`config.mk`:
```
export PLATFORM = ihp-sg13g2
export DESIGN_NAME = switch_allocator_flat
export DESIGN_NICKNAME = d
export VERILOG_FILES = /design/src/rtl/vr_router_pkg.sv /design/src/rtl/switch_allocator_if.sv /design/src/rtl/rr_arbiter.sv /design/src/rtl/switch_allocator.sv /design/src/flat_wrapper.sv
export SDC_FILE = /design/constraint.sdc
export NUM_CORES = 1
export LEC_CHECK = 0
export CAP_MARGIN = 0
export CORE_MARGIN = 20
export CORE_UTILIZATION = 50
export DETAILED_ROUTE_END_ITERATION = 10
export DONT_BUFFER_PORTS = 1
export HOLD_SLACK_MARGIN = 0.06
export PLACE_DENSITY = 0.65
export RECOVER_POWER = 100
export SLEW_MARGIN = 20
export SYNTH_ARGS = -nofsm -noshare
export SYNTH_HDL_FRONTEND = slang
export SYNTH_SLANG_ARGS = --single-unit
```
`constraint.sdc`:
```
create_clock -name clk -period 3.95 [get_ports clk]
set_clock_uncertainty 0.2 [all_clocks]
set_input_delay 0 -clock clk [delete_from_list [all_inputs] [get_ports clk]]
set_output_delay 0 -clock clk [all_outputs]
set_load 0.03 [all_outputs]
```
`src/rtl/vr_router_pkg.sv`:
```
// Shared router types: port index, one-hot port vector and per-output lock state.
package vr_router_pkg;

  localparam int unsigned NUM_PORTS = 4;
  localparam int unsigned PORT_W    = $clog2(NUM_PORTS);

  typedef logic [PORT_W-1:0]    port_idx_t;
  typedef logic [NUM_PORTS-1:0] port_vec_t;

  typedef enum logic {
    SA_IDLE,
    SA_LOCKED
  } lock_state_t;

  function automatic port_idx_t next_idx(port_idx_t i);
    return (i == port_idx_t'(NUM_PORTS - 1)) ? '0 : i + port_idx_t'(1);
  endfunction

endpackage

```
`src/rtl/switch_allocator_if.sv`:
```
// Request/grant and crossbar-control bundle between input buffers and the switch allocator.
interface switch_allocator_if;
  import vr_router_pkg::*;

  port_vec_t                 req;
  port_vec_t [NUM_PORTS-1:0] req_port;
  port_vec_t                 req_tail;
  port_vec_t                 out_credit;
  port_vec_t                 grant;
  port_vec_t [NUM_PORTS-1:0] xbar_mapping;
  port_vec_t                 xbar_valid;

  modport master (
    output req, req_port, req_tail, out_credit,
    input  grant, xbar_mapping, xbar_valid
  );

  modport slave (
    input  req, req_port, req_tail, out_credit,
    output grant, xbar_mapping, xbar_valid
  );
endinterface

```
`src/rtl/rr_arbiter.sv`:
```
// Round-robin arbiter: grants the first requester at or after ptr, wrapping upward.
module rr_arbiter #(
  parameter int unsigned NUM_REQ = 4,
  localparam int unsigned IDX_W  = (NUM_REQ > 1) ? $clog2(NUM_REQ) : 1
) (
  input  logic [NUM_REQ-1:0] req,
  input  logic [IDX_W-1:0]   ptr,
  input  logic               enable,
  output logic [NUM_REQ-1:0] grant,
  output logic [IDX_W-1:0]   winner
);

  int unsigned idx;
  logic        found;

  always_comb begin
    grant  = '0;
    winner = '0;
    found  = 1'b0;
    idx    = 0;
    for (int unsigned k = 0; k < NUM_REQ; k++) begin
      idx = (32'(ptr) + k) % NUM_REQ;
      if (enable && !found && req[IDX_W'(idx)]) begin
        grant[IDX_W'(idx)] = 1'b1;
        winner             = IDX_W'(idx);
        found              = 1'b1;
      end
    end
  end

endmodule

```
`src/rtl/switch_allocator.sv`:
```
// Separable round-robin switch allocator; packet locking compiled in with SA_PACKET_LOCK_EN.
module switch_allocator
  import vr_router_pkg::*;
(
  input logic               clk,
  input logic               reset,
  switch_allocator_if.slave bus
);

  port_vec_t [NUM_PORTS-1:0] eff;         // per input: lowest requested output, gated by req
  port_vec_t [NUM_PORTS-1:0] req_by_out;  // per output: which inputs want it
  port_vec_t [NUM_PORTS-1:0] arb_gnt;
  port_vec_t [NUM_PORTS-1:0] out_gnt;
  port_idx_t [NUM_PORTS-1:0] arb_win;
  port_idx_t [NUM_PORTS-1:0] win;
  port_idx_t [NUM_PORTS-1:0] ptr_q, ptr_d;
  port_vec_t [NUM_PORTS-1:0] map_q;
  port_vec_t                 valid_q;
  port_vec_t                 arb_en;
  port_vec_t                 gnt_any;
  port_vec_t                 grant;

`ifdef SA_PACKET_LOCK_EN
  lock_state_t               state_q [NUM_PORTS];
  lock_state_t               state_d [NUM_PORTS];
  port_idx_t [NUM_PORTS-1:0] owner_q, owner_d;
`else
  logic unused_tail;
  assign unused_tail = ^bus.req_tail;
`endif

  always_comb begin
    eff        = '0;
    req_by_out = '0;
    for (int i = 0; i < NUM_PORTS; i++) begin
      if (bus.req[i]) eff[i] = bus.req_port[i] & (~bus.req_port[i] + port_vec_t'(1));
    end
    for (int o = 0; o < NUM_PORTS; o++) begin
      for (int i = 0; i < NUM_PORTS; i++) req_by_out[o][i] = eff[i][o];
    end
  end

  always_comb begin
    arb_en = bus.out_credit & {NUM_PORTS{~reset}};
`ifdef SA_PACKET_LOCK_EN
    for (int o = 0; o < NUM_PORTS; o++) begin
      if (state_q[o] == SA_LOCKED) arb_en[o] = 1'b0;
    end
`endif
  end

  for (genvar o = 0; o < NUM_PORTS; o++) begin : g_arb
    rr_arbiter #(
      .NUM_REQ(NUM_PORTS)
    ) u_arb (
      .req   (req_by_out[o]),
      .ptr   (ptr_q[o]),
      .enable(arb_en[o]),
      .grant (arb_gnt[o]),
      .winner(arb_win[o])
    );
  end

  always_comb begin
    out_gnt = arb_gnt;
    win     = arb_win;
`ifdef SA_PACKET_LOCK_EN
    for (int o = 0; o < NUM_PORTS; o++) begin
      if (state_q[o] == SA_LOCKED) begin
        out_gnt[o] = '0;
        win[o]     = owner_q[o];
        if (bus.out_credit[o] && !reset && req_by_out[o][owner_q[o]]) begin
          out_gnt[o][owner_q[o]] = 1'b1;
        end
      end
    end
`endif
    grant = '0;
    for (int o = 0; o < NUM_PORTS; o++) begin
      gnt_any[o] = |out_gnt[o];
      grant      = grant | out_gnt[o];
    end
  end

  always_comb begin
    ptr_d = ptr_q;
`ifdef SA_PACKET_LOCK_EN
    state_d = state_q;
    owner_d = owner_q;
`endif
    for (int o = 0; o < NUM_PORTS; o++) begin
      if (gnt_any[o]) begin
`ifdef SA_PACKET_LOCK_EN
        // A tail releases the output whether it was locked or a single-flit packet.
        if (bus.req_tail[win[o]]) begin
          state_d[o] = SA_IDLE;
          ptr_d[o]   = next_idx(win[o]);
        end else begin
          state_d[o] = SA_LOCKED;
          owner_d[o] = win[o];
        end
`else
        ptr_d[o] = next_idx(win[o]);
`endif
      end
    end
  end

  always_ff @(posedge clk or posedge reset) begin
    if (reset) begin
      ptr_q   <= '0;
      map_q   <= '0;
      valid_q <= '0;
`ifdef SA_PACKET_LOCK_EN
      for (int o = 0; o < NUM_PORTS; o++) state_q[o] <= SA_IDLE;
      owner_q <= '0;
`endif
    end else begin
      ptr_q   <= ptr_d;
      valid_q <= grant;
      for (int i = 0; i < NUM_PORTS; i++) map_q[i] <= grant[i] ? eff[i] : '0;
`ifdef SA_PACKET_LOCK_EN
      state_q <= state_d;
      owner_q <= owner_d;
`endif
    end
  end

  assign bus.grant        = grant;
  assign bus.xbar_mapping = map_q;
  assign bus.xbar_valid   = valid_q;

endmodule
```
`src/flat_wrapper.sv`:
```
// flat-port wrapper written by rule: the top's interface ports become plain ports
module switch_allocator_flat import vr_router_pkg::*;
  (clk, reset, bus_req, bus_req_port, bus_req_tail, bus_out_credit, bus_grant, bus_xbar_mapping, bus_xbar_valid);
  switch_allocator_if bus_i ();
  input logic clk;
  input logic reset;
  input wire logic [$bits(bus_i.req)-1:0] bus_req;
  input wire logic [$bits(bus_i.req_port)-1:0] bus_req_port;
  input wire logic [$bits(bus_i.req_tail)-1:0] bus_req_tail;
  input wire logic [$bits(bus_i.out_credit)-1:0] bus_out_credit;
  output wire logic [$bits(bus_i.grant)-1:0] bus_grant;
  output wire logic [$bits(bus_i.xbar_mapping)-1:0] bus_xbar_mapping;
  output wire logic [$bits(bus_i.xbar_valid)-1:0] bus_xbar_valid;
  assign bus_i.req = bus_req;
  assign bus_i.req_port = bus_req_port;
  assign bus_i.req_tail = bus_req_tail;
  assign bus_i.out_credit = bus_out_credit;
  assign bus_grant = bus_i.grant;
  assign bus_xbar_mapping = bus_i.xbar_mapping;
  assign bus_xbar_valid = bus_i.xbar_valid;
  switch_allocator u_core (.clk(clk), .reset(reset), .bus(bus_i));
endmodule
```
==> results of run 1 <==
-- worst max-delay path by stage --
stage                          endpoint  slack [ns]
2_1_floorplan  u_core.bus.xbar_valid[3]        2.16
3_3_place_gp   u_core.bus.xbar_valid[2]        1.95
3_5_place_dp   u_core.bus.xbar_valid[3]        1.95
4_1_cts        u_core.bus.xbar_valid[3]        1.39
5_1_grt        u_core.bus.xbar_valid[3]        1.23
6_report       u_core.bus.xbar_valid[3]        1.41
-- worst max-delay path, delay by kind of cell --
kind	cells	cell delay [ns]
AOI/OAI and AO/OA	3	0.19
buffers and inverters	3	1.17
and+or+nand+nor	5	0.90
-- flip-flops by register name (all words and copies together) (netlist names) --
| name | count |
|---|---|
| u_core.bus.xbar_mapping | 16 |
| u_core.ptr_q | 8 |
| u_core.bus.xbar_valid | 4 |
-- metrics by stage --
step	utilization, %	setup slack, ns	instance area [µm²]
after floorplan	-	2.16	4010
after global placement	54.4	1.95	4040
after detailed placement	54.4	1.95	4040
after CTS	63.0	1.39	4680
after global routing	62.8	1.23	4660
final	62.8	1.41	4660
-- power by group through the flow --
stage                     Sequential, W  Clock (W)  Combinational (W)
after global routing           0.000518   0.000113           0.000297
after global placement         0.000520          0           0.000226
after detailed placement       0.000519          0           0.000227
after CTS                      0.000514   0.000104           0.000264
after floorplan                0.000505          0           0.000188
final                          0.000514   0.000101           0.000270
-- per-layer routing --
layer,vias to the layer above,GRT usage (%),wire length [µm]
Metal4,0,0,252
Metal1,1198,-,-
Metal2,1098,20.1,4890
Metal5,-,0,0
Metal3,58,11.0,3940
-- Yosys cell counts, types with 5 or more instances --
library cell  number  area [µm²]
and3_1             5        63.5
nor3_1            11        99.8
o21ai_1           22         200
a221oi_1           8         116
buf_1              9        65.3
nor2_1            29         210
nor4_1             8        87.1
nand3_1           19         172
nand4_1            9        98.0
nand2b_1          14         127
a21oi_1           18         163
nor2b_1           11        99.8
dfrbpq_1          28        1370
and2_1            10        90.7
nand3b_1          10         127
nand2_1           25         181
a22oi_1           12         130
inv_1             18        98.0
or4_1              7         102
-- final cells by class --
cell class	count	area, µm²
timing repair buffer	51	688
clock buffer	5	72.6
multi-input combinational	245	2430
sequential	28	1370
fill	404	2770
inverter	18	98.0
-- placed cells by master, fill, tap and decap left out --
master / netlist / final
nand2_1: 25 / 25
a22oi_1: 12 / 12
inv_1: 18 / 18
buf_4: 1 / 5
nand3_1: 19 / 19
nand4_1: 9 / 9
or4_1: 7 / 7
nand3b_1: 10 / 10
buf_1: 9 / 16
dfrbpq_1: 28 / 28
or2_1: 2 / 2
mux4_1: 1 / 1
nor2b_2: 2 / 2
a21oi_1: 18 / 19
nor2_1: 29 / 30
o21ai_1: 22 / 22
nor2b_1: 11 / 11
a21o_1: 4 / 4
nand2b_1: 14 / 15
a221oi_1: 8 / 8
nor4_1: 8 / 8
nor3_2: 2 / 1
and4_1: 1 / 1
nand2_2: 1 / 1
and2_1: 10 / 10
nand2b_2: 2 / 1
mux2_1: 3 / 3
dlygate4sd3_1: 0 / 35
or2_2: 3 / 3
nor3_1: 11 / 12
or3_1: 4 / 4
and3_1: 5 / 5
-- logic make-up (layout without fill, tap and decap cells) --
logic type	Yosys count	count (layout)	synth area share, %
AND/OR/NAND/NOR	176	176	42.0
buffers and inverters	29	74	4.66
AO/OA/AOI/OAI	65	65	16.8
flip-flops	28	28	34.2
multiplexers	4	4	2.31
-- timing repair --
item / CTS / global route
endpoints found under the hold margin: 27 / 0
hold buffers: 35 / 0
resized for setup: 0 / 0
==> flow_summary.json, run 1 <==
{
  "rr_worst_depth": 9,
  "drc_errors": 0,
  "cp_slowest_cell": "dlygate4sd3_1",
  "rows": 22,
  "timing.rr.end": "u_core.bus.xbar_valid[3]",
  "numCtsBuffers": 5,
  "fin_crit_sh_pct": 64.3,
  "cp_max_fo": 8,
  "grt_pass1_vias": 2261,
  "clkTransAtPathRegs_ns": 0.05,
  "syn-num-nets": 332,
  "cts_max_level": 2,
  "p_seq_share_pct": 58.1,
  "grt_max_degree": 9,
  "crit_type": "input pin to flop",
  "taps": 0,
  "slew_violations": 0,
  "setup_violations": 0,
  "syn-cell-area_um2": 4010,
  "grt.total_usage_pct": 7.49,
  "cts_root_buffer": "buf_4",
  "endpoint_kind": "flop",
  "synth_seq_area_share_pct": 34.2,
  "switchingPower_w": 0.000259,
  "fanout_violations": 0,
  "max-vdd-ir-drop_mv": 1.46,
  "nets": 379,
  "worstSkewPairLatency_ns": 0.19,
  "worstMarginPinSlew_ns": 0.433,
  "p_per_area_nw_per_um2": 190,
  "boundaryPins": 54,
  "min_path_type": "input pin to flop",
  "num_vias": 2354,
  "p_leak_nw": 198,
  "initial_core_util_pct": 54.0,
  "die_w_um": 130,
  "cp_cell_sequence": "dlygate4sd3_1 > nand2b_1 > or3_1 > nor2_1 > a21oi_1 > o21ai_1 > dlygate4sd3_1 > a221oi_1 > dlygate4sd3_1 > nand2b_1 > nand4_1",
  "wl_um": 9080,
  "switching_share_pct": 29.3,
  "synth_cells": 302,
  "area_growth_pct": 16.2,
  "power_frac_clock_pct": 11.4,
  "arrival_ns": 2.27,
  "grt_antenna_before_repair": 0,
  "cts_buffer_depth": 2,
  "cp-start-kind": "input pin",
  "gp_congestion": 0.578,
  "cp_data_required_time_ns": 3.68,
  "ys_types": 34,
  "startpoint": "bus_req[0]",
  "holdWs_ns": 0.0705,
  "dr.pass1.iters": 4,
  "holdPathStages": 6,
  "r2r-start": "u_core.ptr_q[7]",
  "synth_warnings": 1,
  "die_area_um2": 16800,
  "min_from": "bus_req_port[9]",
  "rsz0062_at_grt": "no",
  "internal_power_w": 0.000626,
  "crit_top_cell": "dlygate4sd3_1",
  "timing.fmax_mhz": 394,
  "antenna_left": 0,
  "grt_pass1_wl_um": 14200,
  "slew_headroom_pct": 82.7,
  "synthFlopType": "dfrbpq_1",
  "hpwl_um": 6890,
  "power_w": 0.000885,
  "core_area_um2": 7420,
  "routed_via_density": 6.78,
  "cts_setup_buffers": 0,
  "layout.cells.non_filler": 347,
  "finalSetupTns_ns": 0,
  "clock_sinks": 28,
  "ys_ff_latch": 28,
  "post_drt_wl_per_cell_um": 26.2,
  "holdPathEnd": "u_core.ptr_q[2]",
  "crit_path_max_incr_delay_ns": 0.42,
  "rrSetupSlack_ns": 1.61,
  "syn_area_per_cell_um2": 13.3,
  "cts_tree": "done",
  "layout-drive-gt1-share_pct": 3.75,
  "status": "completed",
  "timing_hold_violations_final": 0,
  "io_buffers": 0,
  "grt-ovfl-total": 0,
  "combPwrFrac_pct": 30.5,
  "die_y_um": 130,
  "period_needed_ns": 2.54,
  "drt-initial-drc-count": 236,
  "maxCapViolCount": 0,
  "dp.cells": 307,
  "antennaDiodeCount": 0
}
(Power assumes the default switching activity.)
==> inputs of run 2 (changes only) <==
- PLACE_DENSITY: 0.65 -> 0.68
- clock period: 3.95 -> 2.2 ns (I/O delays scaled with it)
==> run 2 against run 1 <==
Clock power rose by 76%. Die area did not move. Wire length rose by 5.1%. Sequential share of layout area fell by 1.1 points. Worst hold slack improved by 0.0014 ns. Sequential power rose by 80%. Largest cell class unchanged. Highest routed layer unchanged.
==> flow_summary.json, run 2 (same netlist as run 1, synthesis figures left out) <==
{
  "core_area_um2": 7420,
  "gp_congestion": 0.546,
  "seqCellArea_um2": 1370,
  "clkTransAtPathRegs_ns": 0.04,
  "cts_max_level": 2,
  "timing.fmax_mhz": 473,
  "status": "completed",
  "crit_top_cell": "dlygate4sd3_1",
  "p_leak_nw": 185,
  "endpoint_kind": "flop",
  "die_y_um": 130,
  "initial_core_util_pct": 54.0,
  "maxCapViolCount": 0,
  "grt-ovfl-total": 0,
  "numCtsBuffers": 5,
  "fillers": 410,
  "final_cell_mix": "dlygate4sd3_1, nor2_1, dfrbpq_1, nand2_1, buf_1",
  "wl_um": 9540,
  "cp_slowest_cell": "dlygate4sd3_1",
  "finalSetupTns_ns": 0,
  "hpwl_um": 6960,
  "grt_busiest_layer": "Metal2",
  "nets": 393,
  "area_growth_pct": 20.8,
  "drt-initial-drc-count": 132,
  "slew_violations": 0,
  "crit_type": "input pin to flop",
  "timing_hold_violations_final": 0,
  "grt.total_usage_pct": 7.82,
  "clock_sinks": 28,
  "rows": 22,
  "cp-start-kind": "input pin",
  "multi_input_area_um2": 2460,
  "num_vias": 2418,
  "max-vdd-ir-drop_mv": 2.80,
  "die_area_um2": 16800,
  "crit_path_max_incr_delay_ns": 0.39,
  "path_delay_family": "buffers and inverters",
  "drc_errors": 0,
  "grt_pass1_wl_um": 14700,
  "post_drt_wl_per_cell_um": 26.4,
  "grt_use_metal4_pct": 0.0577,
  "layout-drive-gt1-share_pct": 5.54,
  "final_common_cell": "dlygate4sd3_1",
  "metal2_usage_pct": 21.1,
  "cp_max_fo": 6,
  "die_w_um": 130,
  "fanout_violations": 0,
  "antenna_left": 0,
  "boundaryPins": 54,
  "p_per_area_nw_per_um2": 331,
  "dr.pass1.iters": 4,
  "arrival_ns": 1.99,
  "setup_violations": 0,
  "worstMarginPinSlew_ns": 0.274,
  "worstSkewPairLatency_ns": 0.19,
  "routed_via_density": 6.70,
  "cts_tree": "done",
  "power_w": 0.00160,
  "cts_root_buffer": "buf_4",
  "cp_cell_sequence": "dlygate4sd3_1 > nor2b_1 > nand3b_1 > buf_4 > a22oi_1 > nand3_1 > and2_1 > and3_1 > o21ai_1 > inv_1 > dlygate4sd3_1",
  "min_path_type": "input pin to flop",
  "taps": 0,
  "grt_max_degree": 9,
  "grt_pass1_vias": 2342,
  "period_needed_ns": 2.11,
  "metal3_usage_pct": 11.4,
  "cp_data_required_time_ns": 2.07,
  "io_buffers": 0,
  "slew_headroom_pct": 89.1,
  "cts_buffer_depth": 2,
  "fin_crit_sh_pct": 96.1,
  "antennaDiodeCount": 0,
  "critPathBufInv": 4,
  "largest_register_ffs": 16,
  "grt_antenna_before_repair": 0
}
run 2: cell types whose count changed in the layout (fill, tap and decap cells not counted), sizes merged:
cell and delta:
buf +9, dlygate4sd3 +4, dlygate4sd2 +1
run 2: area by class of cell:
class | instances | area share, %
clock buffer | 5 | 1.50
inverter | 18 | 2.02
multi-input combinational | 245 | 50.8
sequential | 28 | 28.3
timing repair buffer | 65 | 17.4
run 2: final timing paths:
check	start	depth (start not counted)	endpoint	slack (ns)
max	bus_req_port[0]	11	u_core.bus.xbar_mapping[10]	0.09
min	bus_req[3]	6	u_core.bus.xbar_mapping[13]	0.07
max reg2reg	u_core.ptr_q[4]	10	u_core.bus.xbar_mapping[10]	0.13
min reg2reg	u_core.ptr_q[5]	2	u_core.ptr_q[5]	0.20
max in group asynchronous	reset	4	u_core.bus.xbar_mapping[9]	1.13
min in group asynchronous	reset	2	u_core.ptr_q[1]	0.16
run 2: metal layers:
metal	vias up	wire [µm]
Metal2	1094	4960
Metal5	-	0
Metal1	1227	-
Metal4	0	447
Metal3	97	4130
run 2: report_power, final:
| group | internal [W] | switching, W |
|---|---|---|
| logic | 0.000235 | 0.000265 |
| registers | 0.000820 | 0.000105 |
| clock network | 0.0000839 | 0.0000935 |
run 2: through the flow:
step	instances	hold WS [ns]	area (µm²)	utilization, %	worst slack (ns)
floorplan	302	-0.0528	4010	-	0.408
global placement	309	-0.0103	4050	54.6	0.433
detailed placement	309	-0.0118	4050	54.6	0.413
CTS	355	0.0614	4790	64.6	0.0378
global route	361	0.0875	4840	65.2	-0.00295
finish	361	0.0720	4840	65.2	0.0851
run 2: worst reg2reg max path: stages (launching register included):
cell and delay, ns:
dfrbpq_1 0.24, buf_1 0.14, inv_1 0.12, nor2_1 0.08, a22oi_1 0.12, nand3_1 0.21
and2_1 0.14, and3_1 0.09, o21ai_1 0.17, inv_1 0.06, dlygate4sd3_1 0.39
run 2: repair_timing:
item | 4_1_cts | 5_1_grt
hold buffers | 41 | 0
resized for setup | 0 | 4
setup buffers | 0 | 7
endpoints found under the setup margin | 0 | 4
hold endpoints to repair | 24 | 0
